The PDK used here is ASAP7 with modified .lib files: the timing, capacitance and power values were changed, while the .lef, .gds and wire RC files are unchanged. All results below are for the modified .lib, and differ from what the original PDK gives.

<file path="src/rtl/teclado_pkg.sv">
// Shared definitions for the 4x4 keypad emulator and the matrix scanner:
// FSM encoding, LFSR constants and the key-code to row/column mapping.
package teclado_pkg;

  typedef enum logic [2:0] {
    ST_IDLE       = 3'd0,
    ST_BOUNCE_IN  = 3'd1,
    ST_HOLD       = 3'd2,
    ST_BOUNCE_OUT = 3'd3,
    ST_GAP        = 3'd4
  } estado_t;

  // x^8 + x^6 + x^5 + x^4 + 1, shift-left Fibonacci form: taps on bits 7,5,4,3
  localparam logic [7:0] LFSR_SEED = 8'hA5;
  localparam logic [7:0] LFSR_TAPS = 8'hB8;

  function automatic logic [1:0] key_row(input logic [3:0] code);
    return code[3:2];
  endfunction

  function automatic logic [1:0] key_col(input logic [3:0] code);
    return code[1:0];
  endfunction

  // Feedback bit; it is also bit 0 of the next LFSR value.
  function automatic logic lfsr_fb(input logic [7:0] q);
    return ^(q & LFSR_TAPS);
  endfunction

  function automatic logic [7:0] lfsr_step(input logic [7:0] q);
    return {q[6:0], lfsr_fb(q)};
  endfunction

endpackage

</file>
<file path="src/rtl/lfsr8.sv">
// Free-running 8-bit Fibonacci LFSR used as the contact-bounce source.
module lfsr8
  import teclado_pkg::*;
(
  input  logic       clk,
  input  logic       rst,
  output logic [7:0] q
);

  always_ff @(posedge clk or negedge rst) begin
    if (!rst) q <= LFSR_SEED;
    else      q <= lfsr_step(q);
  end

endmodule

</file>
<file path="src/rtl/emulador_teclado.sv">
// 4x4 keypad emulator: answers the scanner's column drive with row sense for
// one commanded key, with LFSR contact bounce around a timed firm closure.
module emulador_teclado
  import teclado_pkg::*;
#(
  parameter int BOUNCE_CYCLES = 8,
  parameter int RELEASE_GAP   = 16,
  parameter int HOLD_W        = 16
) (
  input  logic              clk,
  input  logic              rst,
  input  logic [3:0]        saida_conf_teclado,
  output logic [3:0]        entrada_teclado,
  input  logic              cmd_valid,
  output logic              cmd_ready,
  input  logic [3:0]        cmd_key,
  input  logic [HOLD_W-1:0] cmd_hold,
  input  logic              cmd_abort,
  output logic              busy,
  output logic              done
);

  localparam int CW_B  = $clog2(BOUNCE_CYCLES + 1);
  localparam int CW_G  = $clog2(RELEASE_GAP + 1);
  localparam int CW_BG = (CW_B > CW_G) ? CW_B : CW_G;
  localparam int CW    = (HOLD_W > CW_BG) ? HOLD_W : CW_BG;

  // Counter holds "cycles left minus one" so a phase ends when it reads zero.
  localparam logic [CW-1:0] BOUNCE_LOAD = (BOUNCE_CYCLES > 0) ? CW'(BOUNCE_CYCLES - 1) : '0;
  localparam logic [CW-1:0] GAP_LOAD    = (RELEASE_GAP > 0)   ? CW'(RELEASE_GAP - 1)   : '0;

  estado_t           r_state;
  logic [CW-1:0]     r_cnt;
  logic [3:0]        r_key;
  logic [HOLD_W-1:0] r_hold;
  logic              r_contact;
  logic              r_done;

  estado_t           w_next;
  logic [CW-1:0]     w_load;
  logic [HOLD_W-1:0] w_hold_src;
  logic [CW-1:0]     w_hold_load;
  logic              w_cnt_zero;
  logic              w_accept;
  logic              w_contact_next;
  logic [7:0]        w_lfsr;
  logic              w_bounce_bit;
  logic [1:0]        w_row;
  logic [1:0]        w_col;

  lfsr8 u_lfsr (
    .clk (clk),
    .rst (rst),
    .q   (w_lfsr)
  );

  // Contact is registered, so it takes the LFSR bit the LFSR itself will hold next cycle.
  assign w_bounce_bit = lfsr_fb(w_lfsr);
  assign w_cnt_zero   = (r_cnt == '0);
  assign w_accept     = (r_state == ST_IDLE) && cmd_valid;
  assign w_hold_src   = (r_state == ST_IDLE) ? cmd_hold : r_hold;
  assign w_hold_load  = (w_hold_src == '0) ? '0 : CW'(w_hold_src - HOLD_W'(1));

  // State register, phase counter, command latch and registered outputs
  always_ff @(posedge clk or negedge rst) begin
    if (!rst) begin
      r_state   <= ST_IDLE;
      r_cnt     <= '0;
      r_key     <= '0;
      r_hold    <= '0;
      r_contact <= 1'b0;
      r_done    <= 1'b0;
    end else begin
      r_state   <= w_next;
      r_contact <= w_contact_next;
      r_done    <= (r_state == ST_GAP) && (w_next == ST_IDLE);
      if (w_accept) begin
        r_key  <= cmd_key;
        r_hold <= cmd_hold;
      end
      if (w_next != r_state) r_cnt <= w_load;
      else if (!w_cnt_zero)  r_cnt <= r_cnt - CW'(1);
    end
  end

  // Next-state logic; abort beats a same-edge phase exit everywhere but GAP
  always_comb begin
    w_next = r_state;
    unique case (r_state)
      ST_IDLE: begin
        if (cmd_valid) w_next = (BOUNCE_CYCLES > 0) ? ST_BOUNCE_IN : ST_HOLD;
      end
      ST_BOUNCE_IN: begin
        if (cmd_abort)       w_next = ST_GAP;
        else if (w_cnt_zero) w_next = ST_HOLD;
      end
      ST_HOLD: begin
        if (cmd_abort)       w_next = ST_GAP;
        else if (w_cnt_zero) w_next = (BOUNCE_CYCLES > 0) ? ST_BOUNCE_OUT : ST_GAP;
      end
      ST_BOUNCE_OUT: begin
        if (cmd_abort || w_cnt_zero) w_next = ST_GAP;
      end
      ST_GAP: begin
        if (w_cnt_zero) w_next = ST_IDLE;
      end
      default: w_next = ST_IDLE;
    endcase
  end

  // Counter reload and contact value for the phase being entered
  always_comb begin
    w_load         = '0;
    w_contact_next = 1'b0;
    unique case (w_next)
      ST_BOUNCE_IN, ST_BOUNCE_OUT: begin
        w_load         = BOUNCE_LOAD;
        w_contact_next = w_bounce_bit;
      end
      ST_HOLD: begin
        w_load         = w_hold_load;
        w_contact_next = 1'b1;
      end
      ST_GAP:  w_load = GAP_LOAD;
      default: w_load = '0;
    endcase
  end

  // Outputs; row sense is purely combinational on the live column drive
  assign w_row = key_row(r_key);
  assign w_col = key_col(r_key);

  always_comb begin
    cmd_ready       = (r_state == ST_IDLE);
    busy            = (r_state != ST_IDLE);
    done            = r_done;
    entrada_teclado = 4'b1111;
    if (r_contact && !saida_conf_teclado[w_col]) entrada_teclado[w_row] = 1'b0;
  end

endmodule

</file>
<file path="config.mk">
export PLATFORM = asap7
export DESIGN_NAME = emulador_teclado
export DESIGN_NICKNAME = d
export VERILOG_FILES = /design/src/rtl/teclado_pkg.sv /design/src/rtl/lfsr8.sv /design/src/rtl/emulador_teclado.sv
export SDC_FILE = /design/constraint.sdc
export NUM_CORES = 1
export LEC_CHECK = 0
export BUFFER_PORTS_ARGS = -buffer_cell BUFx2_ASAP7_75t_R
export CAP_MARGIN = 20
export CELL_PAD_IN_SITES_DETAIL_PLACEMENT = 0
export CELL_PAD_IN_SITES_GLOBAL_PLACEMENT = 1
export CORE_UTILIZATION = 43
export CORNER = TC
export DETAILED_ROUTE_END_ITERATION = 10
export GPL_TIMING_DRIVEN = 0
export PLACE_DENSITY = 0.73
export SETUP_SLACK_MARGIN = 40.0
export SLEW_MARGIN = 5
export SYNTH_ARGS = -nofsm -noshare
export SYNTH_HDL_FRONTEND = slang
export SYNTH_HIERARCHICAL = 1
export SYNTH_MINIMUM_KEEP_SIZE = 0
export SYNTH_SLANG_ARGS = --single-unit
export TC_NLDM_LIB_FILES = /design/modified/asap7sc7p5t_AO_RVT_TT_nldm_211120.lib /design/modified/asap7sc7p5t_INVBUF_RVT_TT_nldm_220122.lib /design/modified/asap7sc7p5t_OA_RVT_TT_nldm_211120.lib /design/modified/asap7sc7p5t_SIMPLE_RVT_TT_nldm_211120.lib /design/modified/asap7sc7p5t_SEQ_RVT_TT_nldm_220123.lib
</file>
<file path="constraint.sdc">
# times in ps, capacitances in fF
create_clock -name clk -period 556 [get_ports clk]
set_clock_uncertainty 15 [all_clocks]
set_input_delay 55.6 -clock clk [delete_from_list [all_inputs] [get_ports clk]]
set_output_delay 55.6 -clock clk [all_outputs]
set_load 2 [all_outputs]
</file>
<file path="asap7_excerpts/config.mk">
# Excerpt of asap7/config.mk
# A value set with ?= is a default, which the design's own settings replace.
export DONT_USE_CELLS          = *x1p*_ASAP7* *xp*_ASAP7*
export DONT_USE_CELLS          += SDF* ICG*
export IO_PLACER_H             ?= M4
export IO_PLACER_V             ?= M5
export PLACE_DENSITY ?= 0.60
export MIN_ROUTING_LAYER       ?= M2
export MIN_CLK_ROUTING_LAYER   ?= M4
export MAX_ROUTING_LAYER       ?= M7
</file>
<file path="asap7_excerpts/tech.lef">
# Excerpt of asap7/lef/asap7_tech_1x_201209.lef
LAYER M1
  TYPE ROUTING ;
  DIRECTION VERTICAL ;
  PITCH 0.036 ;
  WIDTH 0.018 ;
END M1
LAYER M2
  TYPE ROUTING ;
  DIRECTION HORIZONTAL ;
  WIDTH 0.018 ;
  PITCH 0.045 0.036 ;
END M2
LAYER M3
  TYPE ROUTING ;
  DIRECTION VERTICAL ;
  PITCH 0.036 ;
  WIDTH 0.018 ;
END M3
LAYER M4
  TYPE ROUTING ;
  DIRECTION HORIZONTAL ;
  PITCH 0.048 ;
  WIDTH 0.024 ;
END M4
LAYER M5
  TYPE ROUTING ;
  DIRECTION VERTICAL ;
  PITCH 0.048 ;
  WIDTH 0.024 ;
END M5
LAYER M6
  TYPE ROUTING ;
  DIRECTION HORIZONTAL ;
  PITCH 0.064 ;
  WIDTH 0.032 ;
END M6
LAYER M7
  TYPE ROUTING ;
  DIRECTION VERTICAL ;
  PITCH 0.064 ;
  WIDTH 0.032 ;
  TYPE ROUTING ;
  DIRECTION VERTICAL ;
END M7
# Excerpt of asap7/lef/asap7sc7p5t_28_R_1x_220121a.lef
SITE asap7sc7p5t
  CLASS CORE ;
  SIZE 0.054 BY 0.270 ;
END asap7sc7p5t
</file>
<file path="asap7_excerpts/setRC.tcl">
# Excerpt of asap7/setRC.tcl
# kohm/um and fF/um, for estimates until the routed wires are extracted.
set_layer_rc -layer M2 -resistance 4.62311E-02 -capacitance 1.84542E-01
set_layer_rc -layer M3 -resistance 3.63251E-02 -capacitance 1.53955E-01
set_layer_rc -layer M4 -resistance 2.03083E-02 -capacitance 1.89434E-01
set_layer_rc -layer M5 -resistance 1.93005E-02 -capacitance 1.71593E-01
set_layer_rc -layer M6 -resistance 1.18619E-02 -capacitance 1.76146E-01
set_layer_rc -layer M7 -resistance 1.25311E-02 -capacitance 1.47030E-01
set_wire_rc -signal -resistance 3.23151E-02 -capacitance 1.73323E-01
set_wire_rc -clock -resistance 5.13971E-02 -capacitance 1.44549E-01
</file>
<file path="asap7_excerpts/modified/cells.lib">
/* modified .lib: these are not the original PDK's values */
/* An excerpt, not the whole library; the values are the modified ones that the flow read. It holds,
   for a selection of cell families, the type with the most instances after synthesis of the first
   run. Some cells of the worst setup path after synthesis of the first run are included. Delay
   tables are given for some arcs of that path, cut to the rows and columns near its slews and
   loads. Of an arc's conditions, only those that set its delay on the path are kept. Further tables
   are examples, with their first few index points only. All files have the units and conditions of
   the first. Everything else is left out. */
/* /design/modified/asap7sc7p5t_AO_RVT_TT_nldm_211120.lib (modified) */
library (asap7sc7p5t_AO_RVT_TT_nldm_211120) {
  delay_model : table_lookup;
  capacitive_load_unit (1,ff);
  leakage_power_unit : "1pW";
  time_unit : "1ps";
  voltage_unit : "1V";
  input_threshold_pct_fall : 50;
  input_threshold_pct_rise : 50;
  nom_voltage : 0.7;
  output_threshold_pct_fall : 50;
  output_threshold_pct_rise : 50;
  slew_lower_threshold_pct_fall : 10;
  slew_lower_threshold_pct_rise : 10;
  slew_upper_threshold_pct_fall : 90;
  slew_upper_threshold_pct_rise : 90;
  lu_table_template (delay_template_7x7_x1) {
    variable_1 : input_net_transition;
    variable_2 : total_output_net_capacitance;
  }
  power_lut_template (power_template_7x7_x1) {
    variable_1 : input_transition_time;
    variable_2 : total_output_net_capacitance;
  }
  cell (AO21x1_ASAP7_75t_R) {
    area : 0.08748;
    leakage_power () {
      value : 118.906;
    }
    pin (Y) {
      direction : output;
      function : "(A1 * A2) + (B)";
      timing () {
        related_pin : "A2";
        timing_sense : positive_unate;
        timing_type : combinational;
        cell_fall (delay_template_7x7_x1) {
          index_1 ("5, 10, 20");
          index_2 ("1.44, 2.88");
          values ( \
            "20.6009, 25.5171", \
            "21.9405, 26.759", \
            "24.7694, 29.6738" \
          );
        }
      }
      internal_power () {
        related_pin : "B";
        when : "(!A1 * !A2)";
        rise_power (power_template_7x7_x1) {
          index_1 ("5, 10");
          index_2 ("0.72, 1.44");
          values ( \
            "0.0849005, 0.0883058", \
            "0.0814061, 0.0846191" \
          );
        }
      }
    }
    pin (A1) {
      direction : input;
      capacitance : 0.550465;
    }
    pin (A2) {
      direction : input;
      capacitance : 0.56432;
    }
    pin (B) {
      direction : input;
      capacitance : 0.56503;
    }
  }
}
/* /design/modified/asap7sc7p5t_INVBUF_RVT_TT_nldm_220122.lib (modified) */
library (asap7sc7p5t_INVBUF_RVT_TT_nldm_211120) {
  lu_table_template (delay_template_7x7_x1) {
    variable_1 : input_net_transition;
    variable_2 : total_output_net_capacitance;
  }
  cell (BUFx12f_ASAP7_75t_R) {
    area : 0.26244;
    pin (Y) {
      direction : output;
      function : "A";
      timing () {
        related_pin : "A";
        timing_sense : positive_unate;
        timing_type : combinational;
        cell_fall (delay_template_7x7_x1) {
          index_1 ("5, 10, 20, 40");
          index_2 ("5.76, 11.52, 23.04");
          values ( \
            "25.5174, 29.2234, 35.4054", \
            "28.4506, 32.1666, 38.3791", \
            "33.9473, 37.6497, 43.8192", \
            "43.3144, 47.1391, 53.4791" \
          );
        }
      }
    }
    pin (A) {
      direction : input;
      capacitance : 1.8743;
    }
  }
  cell (BUFx2_ASAP7_75t_R) {
    area : 0.0729;
    leakage_power () {
      value : 189.632;
    }
    pin (Y) {
      direction : output;
      function : "A";
    }
    pin (A) {
      direction : input;
      capacitance : 0.427423;
    }
  }
  cell (INVx1_ASAP7_75t_R) {
    area : 0.04374;
    leakage_power () {
      value : 49.1124;
    }
    pin (Y) {
      direction : output;
      function : "!A";
    }
    pin (A) {
      direction : input;
      capacitance : 0.570334;
    }
  }
  cell (INVx4_ASAP7_75t_R) {
    area : 0.08748;
    pin (Y) {
      direction : output;
      function : "!A";
      timing () {
        related_pin : "A";
        timing_sense : negative_unate;
        timing_type : combinational;
        cell_fall (delay_template_7x7_x1) {
          index_1 ("10, 20, 40");
          index_2 ("2.88, 5.76, 11.52");
          values ( \
            "8.13307, 10.92, 16.108", \
            "10.6562, 14.3672, 20.0791", \
            "13.9564, 19.1455, 26.8304" \
          );
        }
      }
    }
    pin (A) {
      direction : input;
      capacitance : 2.14953;
    }
  }
}
/* /design/modified/asap7sc7p5t_OA_RVT_TT_nldm_211120.lib (modified) */
library (asap7sc7p5t_OA_RVT_TT_nldm_211120) {
  lu_table_template (delay_template_7x7_x1) {
    variable_1 : input_net_transition;
    variable_2 : total_output_net_capacitance;
  }
  cell (OA211x2_ASAP7_75t_R) {
    area : 0.11664;
    pin (Y) {
      direction : output;
      function : "(A1 * B * C) + (A2 * B * C)";
      timing () {
        related_pin : "C";
        timing_sense : positive_unate;
        timing_type : combinational;
        when : "(A1 * A2 * B)";
        cell_fall (delay_template_7x7_x1) {
          index_1 ("20, 40, 80");
          index_2 ("1.44, 2.88, 5.76");
          values ( \
            "75.3662, 82.6588, 94.1331", \
            "89.0955, 96.3774, 107.922", \
            "114.723, 122.124, 133.689" \
          );
        }
      }
    }
    pin (A1) {
      direction : input;
      capacitance : 0.395355;
    }
    pin (A2) {
      direction : input;
      capacitance : 0.418695;
    }
    pin (B) {
      direction : input;
      capacitance : 0.318988;
    }
    pin (C) {
      direction : input;
      capacitance : 0.327608;
    }
  }
  cell (OA21x2_ASAP7_75t_R) {
    area : 0.10206;
    leakage_power () {
      value : 243.616;
    }
    pin (Y) {
      direction : output;
      function : "(A1 * B) + (A2 * B)";
    }
    pin (A1) {
      direction : input;
      capacitance : 0.449294;
    }
    pin (A2) {
      direction : input;
      capacitance : 0.473762;
    }
    pin (B) {
      direction : input;
      capacitance : 0.46385;
    }
  }
}
/* /design/modified/asap7sc7p5t_SIMPLE_RVT_TT_nldm_211120.lib (modified) */
library (asap7sc7p5t_SIMPLE_RVT_TT_nldm_211120) {
  lu_table_template (delay_template_7x7_x1) {
    variable_1 : input_net_transition;
    variable_2 : total_output_net_capacitance;
  }
  power_lut_template (power_template_7x7_x1) {
    variable_1 : input_transition_time;
    variable_2 : total_output_net_capacitance;
  }
  cell (AND4x1_ASAP7_75t_R) {
    area : 0.10206;
    leakage_power () {
      value : 117.924;
    }
    pin (Y) {
      direction : output;
      function : "(A * B * C * D)";
      timing () {
        related_pin : "A";
        timing_sense : positive_unate;
        timing_type : combinational;
        cell_rise (delay_template_7x7_x1) {
          index_1 ("5, 10");
          index_2 ("0.72, 1.44, 2.88");
          values ( \
            "26.4162, 30.5538, 37.5555", \
            "27.5484, 31.7214, 38.6715" \
          );
        }
      }
    }
    pin (A) {
      direction : input;
      capacitance : 0.582728;
    }
    pin (B) {
      direction : input;
      capacitance : 0.541471;
    }
    pin (C) {
      direction : input;
      capacitance : 0.538318;
    }
    pin (D) {
      direction : input;
      capacitance : 0.556423;
    }
  }
  cell (NAND2x1_ASAP7_75t_R) {
    area : 0.08748;
    leakage_power () {
      value : 124.993;
    }
    pin (Y) {
      direction : output;
      function : "(!A) + (!B)";
    }
    pin (A) {
      direction : input;
      capacitance : 1.109;
    }
    pin (B) {
      direction : input;
      capacitance : 1.10917;
    }
  }
  cell (NAND3x2_ASAP7_75t_R) {
    area : 0.2916;
    pin (Y) {
      direction : output;
      function : "(!A) + (!B) + (!C)";
      timing () {
        related_pin : "C";
        timing_sense : negative_unate;
        timing_type : combinational;
        cell_rise (delay_template_7x7_x1) {
          index_1 ("10, 20");
          index_2 ("2.88, 5.76, 11.52");
          values ( \
            "32.7373, 42.9963, 62.8124", \
            "38.6618, 48.9495, 68.7806" \
          );
        }
      }
    }
    pin (A) {
      direction : input;
      capacitance : 2.9611;
    }
    pin (B) {
      direction : input;
      capacitance : 2.89449;
    }
    pin (C) {
      direction : input;
      capacitance : 2.67083;
    }
  }
  cell (NOR2x1_ASAP7_75t_R) {
    area : 0.08748;
    leakage_power () {
      value : 61.5471;
    }
    pin (Y) {
      direction : output;
      function : "(!A * !B)";
      timing () {
        related_pin : "A";
        timing_sense : negative_unate;
        timing_type : combinational;
        cell_rise (delay_template_7x7_x1) {
          index_1 ("5, 10");
          index_2 ("0.72, 1.44, 2.88");
          values ( \
            "15.6685, 20.4051, 29.7361", \
            "18.2069, 22.9809, 32.3605" \
          );
        }
      }
      internal_power () {
        related_pin : "B";
        rise_power (power_template_7x7_x1) {
          index_1 ("5, 10, 20");
          index_2 ("0.72, 1.44");
          values ( \
            "0.16878, 0.172088", \
            "0.163429, 0.168519", \
            "0.159755, 0.162467" \
          );
        }
      }
    }
    pin (A) {
      direction : input;
      capacitance : 0.871183;
    }
    pin (B) {
      direction : input;
      capacitance : 0.884947;
    }
  }
  cell (OR3x1_ASAP7_75t_R) {
    area : 0.08748;
    leakage_power () {
      value : 107.677;
    }
    pin (Y) {
      direction : output;
      function : "(A) + (B) + (C)";
    }
    pin (A) {
      direction : input;
      capacitance : 0.603339;
    }
    pin (B) {
      direction : input;
      capacitance : 0.564123;
    }
    pin (C) {
      direction : input;
      capacitance : 0.564415;
    }
  }
  cell (OR4x2_ASAP7_75t_R) {
    area : 0.11664;
    pin (Y) {
      direction : output;
      function : "(A) + (B) + (C) + (D)";
      timing () {
        related_pin : "D";
        timing_sense : positive_unate;
        timing_type : combinational;
        cell_fall (delay_template_7x7_x1) {
          index_1 ("5, 10, 20, 40");
          index_2 ("1.44, 2.88, 5.76");
          values ( \
            "69.5073, 76.7144, 88.0422", \
            "71.1213, 78.3383, 89.6751", \
            "73.9697, 81.1639, 92.5223", \
            "79.1143, 86.3272, 97.6478" \
          );
        }
      }
    }
    pin (A) {
      direction : input;
      capacitance : 0.606137;
    }
    pin (B) {
      direction : input;
      capacitance : 0.562609;
    }
    pin (C) {
      direction : input;
      capacitance : 0.55929;
    }
    pin (D) {
      direction : input;
      capacitance : 0.577053;
    }
  }
  cell (TIEHIx1_ASAP7_75t_R) {
    area : 0.04374;
    leakage_power () {
      value : 1.15742;
    }
    pin (H) {
      direction : output;
      function : "1";
    }
  }
  cell (XNOR2x2_ASAP7_75t_R) {
    area : 0.16038;
    leakage_power () {
      value : 222.345;
    }
    pin (Y) {
      direction : output;
      function : "(A * B) + (!A * !B)";
      timing () {
        related_pin : "A";
        timing_sense : positive_unate;
        timing_type : combinational;
        when : "B";
        cell_rise (delay_template_7x7_x1) {
          index_1 ("5, 10, 20");
          index_2 ("1.44, 2.88, 5.76");
          values ( \
            "24.5785, 28.7265, 35.8499", \
            "25.8744, 30.0219, 37.1467", \
            "28.3977, 32.5314, 39.6297" \
          );
        }
      }
    }
    pin (A) {
      direction : input;
      capacitance : 0.865663;
    }
    pin (B) {
      direction : input;
      capacitance : 0.83691;
    }
  }
}
/* /design/modified/asap7sc7p5t_SEQ_RVT_TT_nldm_220123.lib (modified) */
library (asap7sc7p5t_SEQ_RVT_TT_nldm_220123) {
  lu_table_template (delay_template_7x7) {
    variable_1 : input_net_transition;
    variable_2 : total_output_net_capacitance;
  }
  power_lut_template (passive_power_template_7x1) {
    variable_1 : input_transition_time;
  }
  cell (DFFASRHQNx1_ASAP7_75t_R) {
    area : 0.37908;
    leakage_power () {
      value : 233.73;
    }
    pin (QN) {
      direction : output;
      function : "IQN";
      timing () {
        related_pin : "CLK";
        timing_sense : non_unate;
        timing_type : rising_edge;
        cell_fall (delay_template_7x7) {
          index_1 ("5, 10");
          index_2 ("1.44, 2.88, 5.76");
          values ( \
            "73.2476, 84.6923, 101.613", \
            "75.421, 86.8712, 103.792" \
          );
        }
      }
    }
    pin (CLK) {
      direction : input;
      capacitance : 0.402722;
      internal_power () {
        when : "(!D * !RESETN * !SETN * !QN)";
        rise_power (passive_power_template_7x1) {
          index_1 ("5, 10, 20");
          values ( \
            "0.19225, 0.190158, 0.186644" \
          );
        }
      }
    }
    pin (D) {
      direction : input;
      capacitance : 0.488661;
    }
    pin (RESETN) {
      direction : input;
      capacitance : 0.643617;
    }
    pin (SETN) {
      direction : input;
      capacitance : 0.939122;
    }
    ff (IQN,IQNN) {
      clear : "!SETN";
      clocked_on : "CLK";
      next_state : "!D";
      preset : "!RESETN";
    }
  }
}
</file>
# results with the modified .lib
# Word level (Yosys, flattened, before mapping)
# Cells that the tools add are included.
# op_classes
magnitude_cmp,3
add_sub_neg,2
bitwise_logic,1
eq_ne,10
muxes,19
n_reduce_logical,13
# op_table
op,n
two-way mux 16 bit,4
case mux 16 bit (3 select lines),1
zero test 16 bit,2
"subtractor 16 x 1 -> 16 bit, second input constant",2
two-way mux 3 bit,7
case mux 3 bit (5 select lines),1
"equality test 3 x 2 -> 1 bit, second input constant",4
XOR reduction 8 bit,1
"equality test 3 x 1 -> 1 bit, second input constant",2
"equality test 3 bit, second input constant",2
zero test 3 bit,2
"< comparator 2 x 3 -> 1 bit, second input constant",2
logical AND 1 bit,4
two-way mux 4 bit,1
inverter 4 bit,1
inequality test 3 bit,1
nonzero test 3 bit,1
binary-select mux 1 bit (select 2 bit),1
demux 1 bit (select 2 bit),1
">= comparator 2 x 1 -> 1 bit, second input constant",1
two-way mux 1 bit,2
"inequality test 2 x 1 -> 1 bit, second input constant",1
case mux 1 bit (2 select lines),1
OR reduction 2 bit,1
2 further kinds,2
# word_totals
register_bits,49
wordCells,55
out_inout_bits,7

# Logic depth before layout (Yosys ltp)
# Gate-level depths: netlist of the first run.
# logic_depth
depth_word,8
ltp_mapped,11

# Modules after synthesis
# Netlist of the first run, hierarchy kept.
# modules_own_cells
mod,area_each_um2,seq_area_each_um2,cells_each,n_inst
emulador_teclado,42.384,15.542,312,1
lfsr8,3.951,3.033,20,1

# Worst setup path before layout of the first run
# No wires, ideal clock.
# synth_path
path_kind,reg2reg
from,register r_state[1]
to,register r_cnt[8]
required_time_ps,530.5
setup_slack_ps,13.2
path_buffers,3
t_arrival_ps,517.3
stages_incl_launch_ff,11
setup_ps,10.5
path_cell_list,DFFASRHQNx1 > BUFx12f > NAND3x2 > BUFx12f > INVx4 > BUFx12f > AO21x1 > OR4x2 > OA21x2 > OA211x2 > AO21x2
# synth_via
elab_chain_len,7
# synth_rtl
item,line,source
"start, declared",emulador_teclado.sv:32,estado_t r_state;
"start signal, assigned",emulador_teclado.sv:74,r_state <= w_next;
branches (longest 7 deep; another with subtractor 16 x 1 -> 16 bit),-,
"end signal, assigned",emulador_teclado.sv:81,if (w_next != r_state) r_cnt <= w_load;
"end signal, assigned",emulador_teclado.sv:82,else if (!w_cnt_zero) r_cnt <= r_cnt - CW'(1);
"end, declared",emulador_teclado.sv:33,logic [CW-1:0] r_cnt;
# Parallel ways; which one is timed is not known.
# A chain may end at the register's enable or synchronous reset.

# Worst setup path in the final report of the first run
# Same ends and word-level chain as after synthesis.

# Cells and area after synthesis of the first run, for the excerpt's cell types
# synth_cells_by_type
cell,n,total_area_um2
DFFASRHQNx1,49,18.575
AO21x1,48,4.199
NOR2x1,33,2.887
INVx1,28,1.225
NAND2x1,20,1.750
XNOR2x2,17,2.726
AND4x1,16,1.633
BUFx2,15,1.094
OA21x2,14,1.429
OA211x2,7,0.816
OR3x1,6,0.525
BUFx12f,3,0.787
TIEHIx1,2,0.087
NAND3x2,1,0.292
OR4x2,1,0.117
INVx4,1,0.087
other types (18),71,8.106
total,332,46.335

# Worst setup path after synthesis of the first run, arc by arc
# No wires, ideal clock.
# synth_launch
path_kind,reg2reg
launch_clk_at_ps,0.0
# synth_arcs
cell,arc,edges,in_slew_ps,load_fF,cell_delay_ps
DFFASRHQNx1,CLK -> QN,rise -> fall,0.0,1.87,74.5
BUFx12f,A -> Y,fall -> fall,38.9,8.41,44.6
NAND3x2,C -> Y,fall -> rise,17.7,2.93,37.5
BUFx12f,A -> Y,rise -> rise,45.5,8.68,42.9
INVx4,A -> Y,rise -> fall,20.2,3.21,11.1
BUFx12f,A -> Y,fall -> fall,11.5,6.39,29.7
AO21x1,A2 -> Y,fall -> fall,14.1,1.59,23.6
OR4x2,D -> Y,fall -> fall,14.7,3.89,83.7
OA21x2,A1 -> Y,fall -> fall,40.0,3.17,65.0
OA211x2,C -> Y,fall -> fall,31.6,0.57,78.9
AO21x2,B -> Y,fall -> fall,22.6,0.49,25.8
# synth_path_end
t_arrival_ps,517.3
required_time_ps,530.5
setup_slack_ps,13.2

# results with the modified .lib
==> results of run 1 <==
-- cell families (layout without fill, tap and decap cells) --
family / count (synthesis) / in the layout
buffers and inverters: 49 / 162
flip-flops: 49 / 49
other: 2 / 49
XOR/XNOR: 24 / 24
AND/OR/NAND/NOR: 121 / 121
AO/OA/AOI/OAI: 87 / 87
-- per-layer routing --
layer	global-route usage (%)	part of all wire [%]
M5	1.796	2.5
M2	17.78	41
M4	1.921	6.4
M7	0	0
M6	0	0
M3	15.85	51
-- state kept, by name (all words and copies together), names as in the netlist --
name / flops
r_cnt: 16
r_hold: 16
u_lfsr/q: 8
r_key: 4
r_state: 3
done: 1
r_contact: 1
-- critical path, stage by stage, from the launching register on --
cell and delay, ps:
DFFASRHQNx1 96, BUFx12f 38, NAND3x2 22, BUFx12f 38
BUFx12f 30, OR4x1 50, AO21x1 24, OR4x2 66
OA21x2 58, OA211x2 74, AO21x2 27
-- final cells by class --
type / count / area (sq um) / share of cell area, %
Multi-Input combinational cell: 232 / 24.32 / 39.89
Sequential cell: 49 / 18.57 / 30.47
Timing Repair Buffer: 105 / 8.806 / 14.45
Buffer: 20 / 2.610 / 4.281
Tap cell: 76 / 2.216 / 3.635
Tie cell: 49 / 2.143 / 3.516
Inverter: 29 / 1.312 / 2.153
Clock buffer: 6 / 0.8019 / 1.315
Clock inverter: 2 / 0.1750 / 0.2870
-- metrics by stage --
step	worst slack [ps]	hold WS, ps
floorplan	23.99	6.999
global placement	-16.00	43.96
detailed placement	-14.67	44.41
CTS	20.35	6.634
global route	8.705	3.608
finish	17.67	9.986
-- synthesized netlist by cell type, drive strengths merged, types with 4 or more instances --
| library cell | n |
|---|---|
| AO21 | 49 |
| DFFASRHQN | 49 |
| NOR2 | 33 |
| INV | 29 |
| BUF | 20 |
| NAND2 | 20 |
| XNOR2 | 19 |
| AND4 | 16 |
| AND3 | 15 |
| OA21 | 14 |
| AND2 | 11 |
| OA211 | 7 |
| AND5 | 6 |
| OR3 | 6 |
| AOI21 | 5 |
| OAI21 | 5 |
| OR4 | 5 |
| XOR2 | 5 |
| AO22 | 4 |
-- cells in the final DEF, fill, tap and decap left out, types with 2 or more instances in the layout --
cell / n
AND2x2: 10
AND3x1: 15
AND4x1: 16
AND5x1: 6
AO21x1: 47
AO21x2: 2
AO22x1: 4
AO32x1: 2
AOI21x1: 5
BUFx12f: 7
BUFx2: 89
BUFx3: 25
BUFx6f: 8
DFFASRHQNx1: 49
INVx1: 28
NAND2x1: 20
NAND3x1: 2
NOR2x1: 32
NOR3x1: 3
OA211x2: 7
OA21x2: 14
OAI21x1: 5
OR2x2: 2
OR3x1: 6
OR4x1: 4
TIEHIx1: 49
XNOR2x1: 2
XNOR2x2: 17
XOR2x2: 4
-- where the power goes --
group          internal [mW]  leakage, nW  switching, mW
Sequential            0.0970         6.28         0.0326
Combinational          0.157         47.2          0.182
Clock                 0.0159         1.67         0.0322
-- timing repair --
item / in CTS / in global routing
hold buffers: 47 / 0
setup buffers: 13 / 8
hold endpoints to repair: 33 / 0
cloned: 0 / 2
pin swaps: 5 / 4
setup endpoints to repair: 16 / 27
gates resized for setup: 13 / 15
-- how the worst min path moves through the flow --
stage	start	endpoint	slack, ps	depth (start not counted)
final	cmd_abort	r_state[1]	10	5
after global routing	cmd_key[1]	r_key[1]	4	4
after CTS	cmd_abort	r_state[1]	7	5
after detailed placement	u_lfsr/q[6]	u_lfsr/q[7]	44	1
after global placement	u_lfsr/q[6]	u_lfsr/q[7]	44	1
after floorplan	rst	u_lfsr/q[0]	7	0
==> impl_metrics.yaml, run 1 <==
synthesis:
  synth_xor_area_share_pct: 8.402
  ys_warn_count: 33
  synth_comb_area_leader: "simple AND/OR/NAND/NOR gates"
  synth_seq_area_share_pct: 40.09
  synth_area_leaders: "DFFASRHQNx1 (40%), AO21x1 (9.1%), NOR2x1 (6.2%)"
  syn_inst: 332
  syn_area_sq_um: 46.34
  async_flop_share_pct: 100.0
  yosysTopAreaCell: "DFFASRHQNx1"
  ys.flop_type: "DFFASRHQNx1"
  synth_top_area_share_pct: 40.09
  synth-seq-cells: 49
  synth-compound-area-share_pct: 18.60
  yosysUniqueCellTypes: 34
  synthAdderAreaFrac_pct: 0
  yosys.area_share.simple_pct: 25.20
  syn_avg_cell_area_sq_um: 0.1396
timing:
  hold_violations: 0
  rsz0062_at_grt: "true"
  drv_slew: 0
  fmax_ghz: 1.858
  period_minus_slack_ps: 538.3
  setup_tns_ps: 0
  slew_headroom_pct: 65.14
  finalCritPeriodShare_pct: 96.82
  setup_viol: 0
  worst_pin_slew_ps: 111.5
placed_design:
  routabilityCongestion: 0.5589
  io_buffers: 33
  dpl.hpwl_um: 667.5
  place_area_sq_um: 53.54
  placed_cells: 490
layout:
  diodes: 0
  post-route-util_pct: 57.61
  fillers: 603
  post-route-cell-area_sq_um: 60.96
  area_growth_pct: 31.56
  layout.nets: 519
  final_layout_size_suffix_gt1_share_pct: 39.43
  final_cells: 568
critical_path:
  end_kind: "flop"
  start_kind: "flop"
  arrival_ps: 617
  worstRegToRegCells: 10
  startpoint: "r_state[1]"
  required_ps: 635
  rrSetupSlack_ps: 18
  rr_startpoint: "r_state[1]"
  cp-endpoint: "r_cnt[8]"
  worst-setup-path-type: "flop to flop"
  critPathMaxFanout: 5
  r2r_end: "r_cnt[8]"
grt:
  overflow: 0
  grt_pass1_wl_mm: 1.517
  grt_max_degree: 20
  track_usage_pct: 7.662
  grt_pass1_vias: 3196
die:
  die_w_um: 12.38
  die_y_um: 12.38
  rows: 38
  fp.coreArea_sq_um: 105.8
  die-area_sq_um: 153.3
  start_util_pct: 43.79
  ios: 35
clock_network:
  cts_tree: "built"
  cts_buffer_depth: 2
  cts.sinks: 49
  cts-buffers-inserted: 5
  clockRootBuffer: "BUFx2"
  insertion_delay_ps: 92
  clkSlewWorstSetupHoldPaths_ps: 70
  htreeDepth: 2
pwr:
  powerDensity_nw_per_um2: 8464
  power_mw: 0.5160
  ir_drop_mv: 2.780
  power.leakage_nw: 55.15
route:
  num_vias: 3424
  wl_per_cell_um: 1.634
  ant_nets: 0
  wl_m2_um: 377
  post-route-drc-count: 0
  wl_m3_um: 469
  drt_wl_total_um: 928
  wl_m4_um: 59
  drtIter0Drc: 45
  via_per_inst: 6.028
  dr.pass1.iters: 4
worst_hold_path:
  hold_path.class: "primary input to flop"
status:
  status: "complete, no violations"
flow_run:
  cap_violations: 0
Note: power is estimated with default switching activity, not from simulation.
==> run 2: changes to the inputs <==
--- a/config.mk
+++ b/config.mk
@@ -9,13 +9,13 @@
 export CAP_MARGIN = 20
 export CELL_PAD_IN_SITES_DETAIL_PLACEMENT = 0
 export CELL_PAD_IN_SITES_GLOBAL_PLACEMENT = 1
+export CORE_MARGIN = 2
 export CORE_UTILIZATION = 43
 export CORNER = TC
 export DETAILED_ROUTE_END_ITERATION = 10
 export GPL_TIMING_DRIVEN = 0
 export PLACE_DENSITY = 0.73
 export SETUP_SLACK_MARGIN = 40.0
-export SLEW_MARGIN = 5
 export SYNTH_ARGS = -nofsm -noshare
 export SYNTH_HDL_FRONTEND = slang
 export SYNTH_HIERARCHICAL = 1
# results with the modified .lib
==> run 2 against run 1 <==
  * Die area is 35% higher
  * Non-clock buffer count is 4 higher
  * Combinational power is 1% higher
  * Sequential share of layout area is 0.17 points lower
  * Global-route usage is 1.9 points lower
  * Maximum frequency is 1.9% higher
  * Wire length is 5.0% higher
  * Via count is 2.7% higher
  * Count of clock-buffer cells in the layout is 1 higher
  * Register-to-register slack better by 9.9 ps
  * Core utilization is 1.9 points higher
  * Critical endpoint unchanged
  * Largest cell class unchanged
==> impl_metrics.yaml, run 2 (synthesis results as in run 1) <==
clock_network:
  clockRootBuffer: "BUFx2"
  cts_buffer_depth: 2
  cts-buffers-inserted: 5
  cts_tree: "built"
  clkSlewWorstSetupHoldPaths_ps: 69
  cts.sinks: 49
  htreeDepth: 2
  insertion_delay_ps: 97
timing:
  slew_headroom_pct: 65.58
  setup_ws_ps: 27.56
  worst_pin_slew_ps: 110.1
  drv_slew: 0
  finalCritPeriodShare_pct: 95.04
  setup_tns_ps: 0
  fmax_ghz: 1.892
  setup_viol: 0
  period_minus_slack_ps: 528.4
  hold_violations: 0
  rsz0062_at_grt: "true"
  worst_hold_slack_ps: 11.72
critical_path:
  start_kind: "flop"
  crit_slowest_cell: "DFFASRHQNx1"
  crit_chain: "BUFx12f, NAND3x2, BUFx12f, BUFx12f, NAND2x2, AO21x1, OR4x2, OA21x2, OA211x2, AO21x2"
  slowest_delay_ps: 97
  rrSetupSlack_ps: 28
  worst-setup-path-type: "flop to flop"
  end_kind: "flop"
  crit_buf_inv: 3
  cp_top_family: "compound AO/OA/AOI/OAI gates"
  rr_startpoint: "r_state[1]"
  critPathMaxFanout: 8
  critPathMostFrequentCell: "BUFx12f"
  startpoint: "r_state[1]"
  arrival_ps: 613
  required_ps: 640
route:
  ant_nets: 0
  num_vias: 3515
  dr.pass1.iters: 2
  drtIter0Drc: 77
  drt_wl_total_um: 974
  via_per_inst: 6.167
  post-route-drc-count: 0
  wl_per_cell_um: 1.709
worst_hold_path:
  hold_path.class: "primary input to flop"
  min-delay-start: "cmd_hold[15]"
grt:
  grt_pass1_vias: 3155
  overflow: 0
  track_usage_pct: 5.733
  grt_pass1_wl_mm: 1.564
  grt_max_degree: 50
layout:
  diodes: 0
  area_growth_pct: 32.29
  multi_input_area_sq_um: 24.32
  layout.nets: 523
  seqCellArea_sq_um: 18.57
  post-route-util_pct: 59.49
  top_regs: "r_cnt (16), r_hold (16), u_lfsr/q (8)"
  fillers: 555
  final_layout_size_suffix_gt1_share_pct: 40.12
  layout_common_cells: "BUFx2 (93), DFFASRHQNx1 (49), TIEHIx1 (49)"
  final_common_cell: "BUFx2"
pwr:
  powerDensity_nw_per_um2: 8520
  ir_drop_mv: 3.199
  power.leakage_nw: 55.22
  power_mw: 0.5222
die:
  die_w_um: 14.38
  die_y_um: 14.38
  rows: 37
  fp.coreArea_sq_um: 103.0
  start_util_pct: 44.97
  die-area_sq_um: 206.8
  ios: 35
placed_design:
  place_ws_ps: -15.99
  routabilityCongestion: 0.5461
  dpl.hpwl_um: 691.2
  io_buffers: 33
status:
  status: "complete, no violations"
flow_run:
  cap_violations: 0
run 2: where the power goes:
| part | switching, mW | total [mW] | internal [mW] | leakage (nW) |
|---|---|---|---|---|
| Combinational | 0.184 | 0.343 | 0.159 | 47.2 |
| Sequential | 0.0327 | 0.130 | 0.0970 | 6.28 |
| Clock | 0.0326 | 0.0495 | 0.0169 | 1.73 |
run 2: worst paths after layout:
check | to | cells past startpoint
worst max-delay path | r_cnt[8] | 10
worst min-delay path | r_hold[15] | 4
worst max register to register | r_cnt[8] | 10
worst min register to register | u_lfsr/q[7] | 1
max in group asynchronous | u_lfsr/q[5] | 5
min in group asynchronous | u_lfsr/q[3] | 4
run 2: final cells by class:
class                      count  area share [%]
sequential                    49           30.30
clock inverter                 1          0.1189
tap                           74           3.520
timing repair buffer         109           14.99
tie                           49           3.497
buffer                        20           4.234
clock buffer                   7           1.499
multi-input combinational    232           39.68
inverter                      29           2.165
run 2: per-stage QoR:
stage	cell area, sq um	cells
finish	61.29	570
global route	61.29	570
CTS	58.57	550
detailed placement	52.95	486
global placement	52.95	486
floorplan	48.39	379
run 2: timing repair:
item	4_1_cts	5_1_grt
pin swaps	6	7
setup buffers	11	12
hold buffers	45	6
hold endpoints to repair	39	17
setup endpoints to repair	13	25
resized for setup	13	20
run 2: per-layer routing:
layer / vias to the layer above / routed length, um / track usage [%]
M1: 1407 / - / -
M2: 1936 / 403 / 12.87
M3: 151 / 467 / 11.10
M4: 21 / 76 / 2.402
M5: 0 / 27 / 1.669
M6: 0 / 0 / 0
M7: - / 0 / 0
run 2: worst min-delay path, cell delays in order:
cell,delay [ps]
BUFx2,23
BUFx2,30
BUFx2,30
AO21x1,19
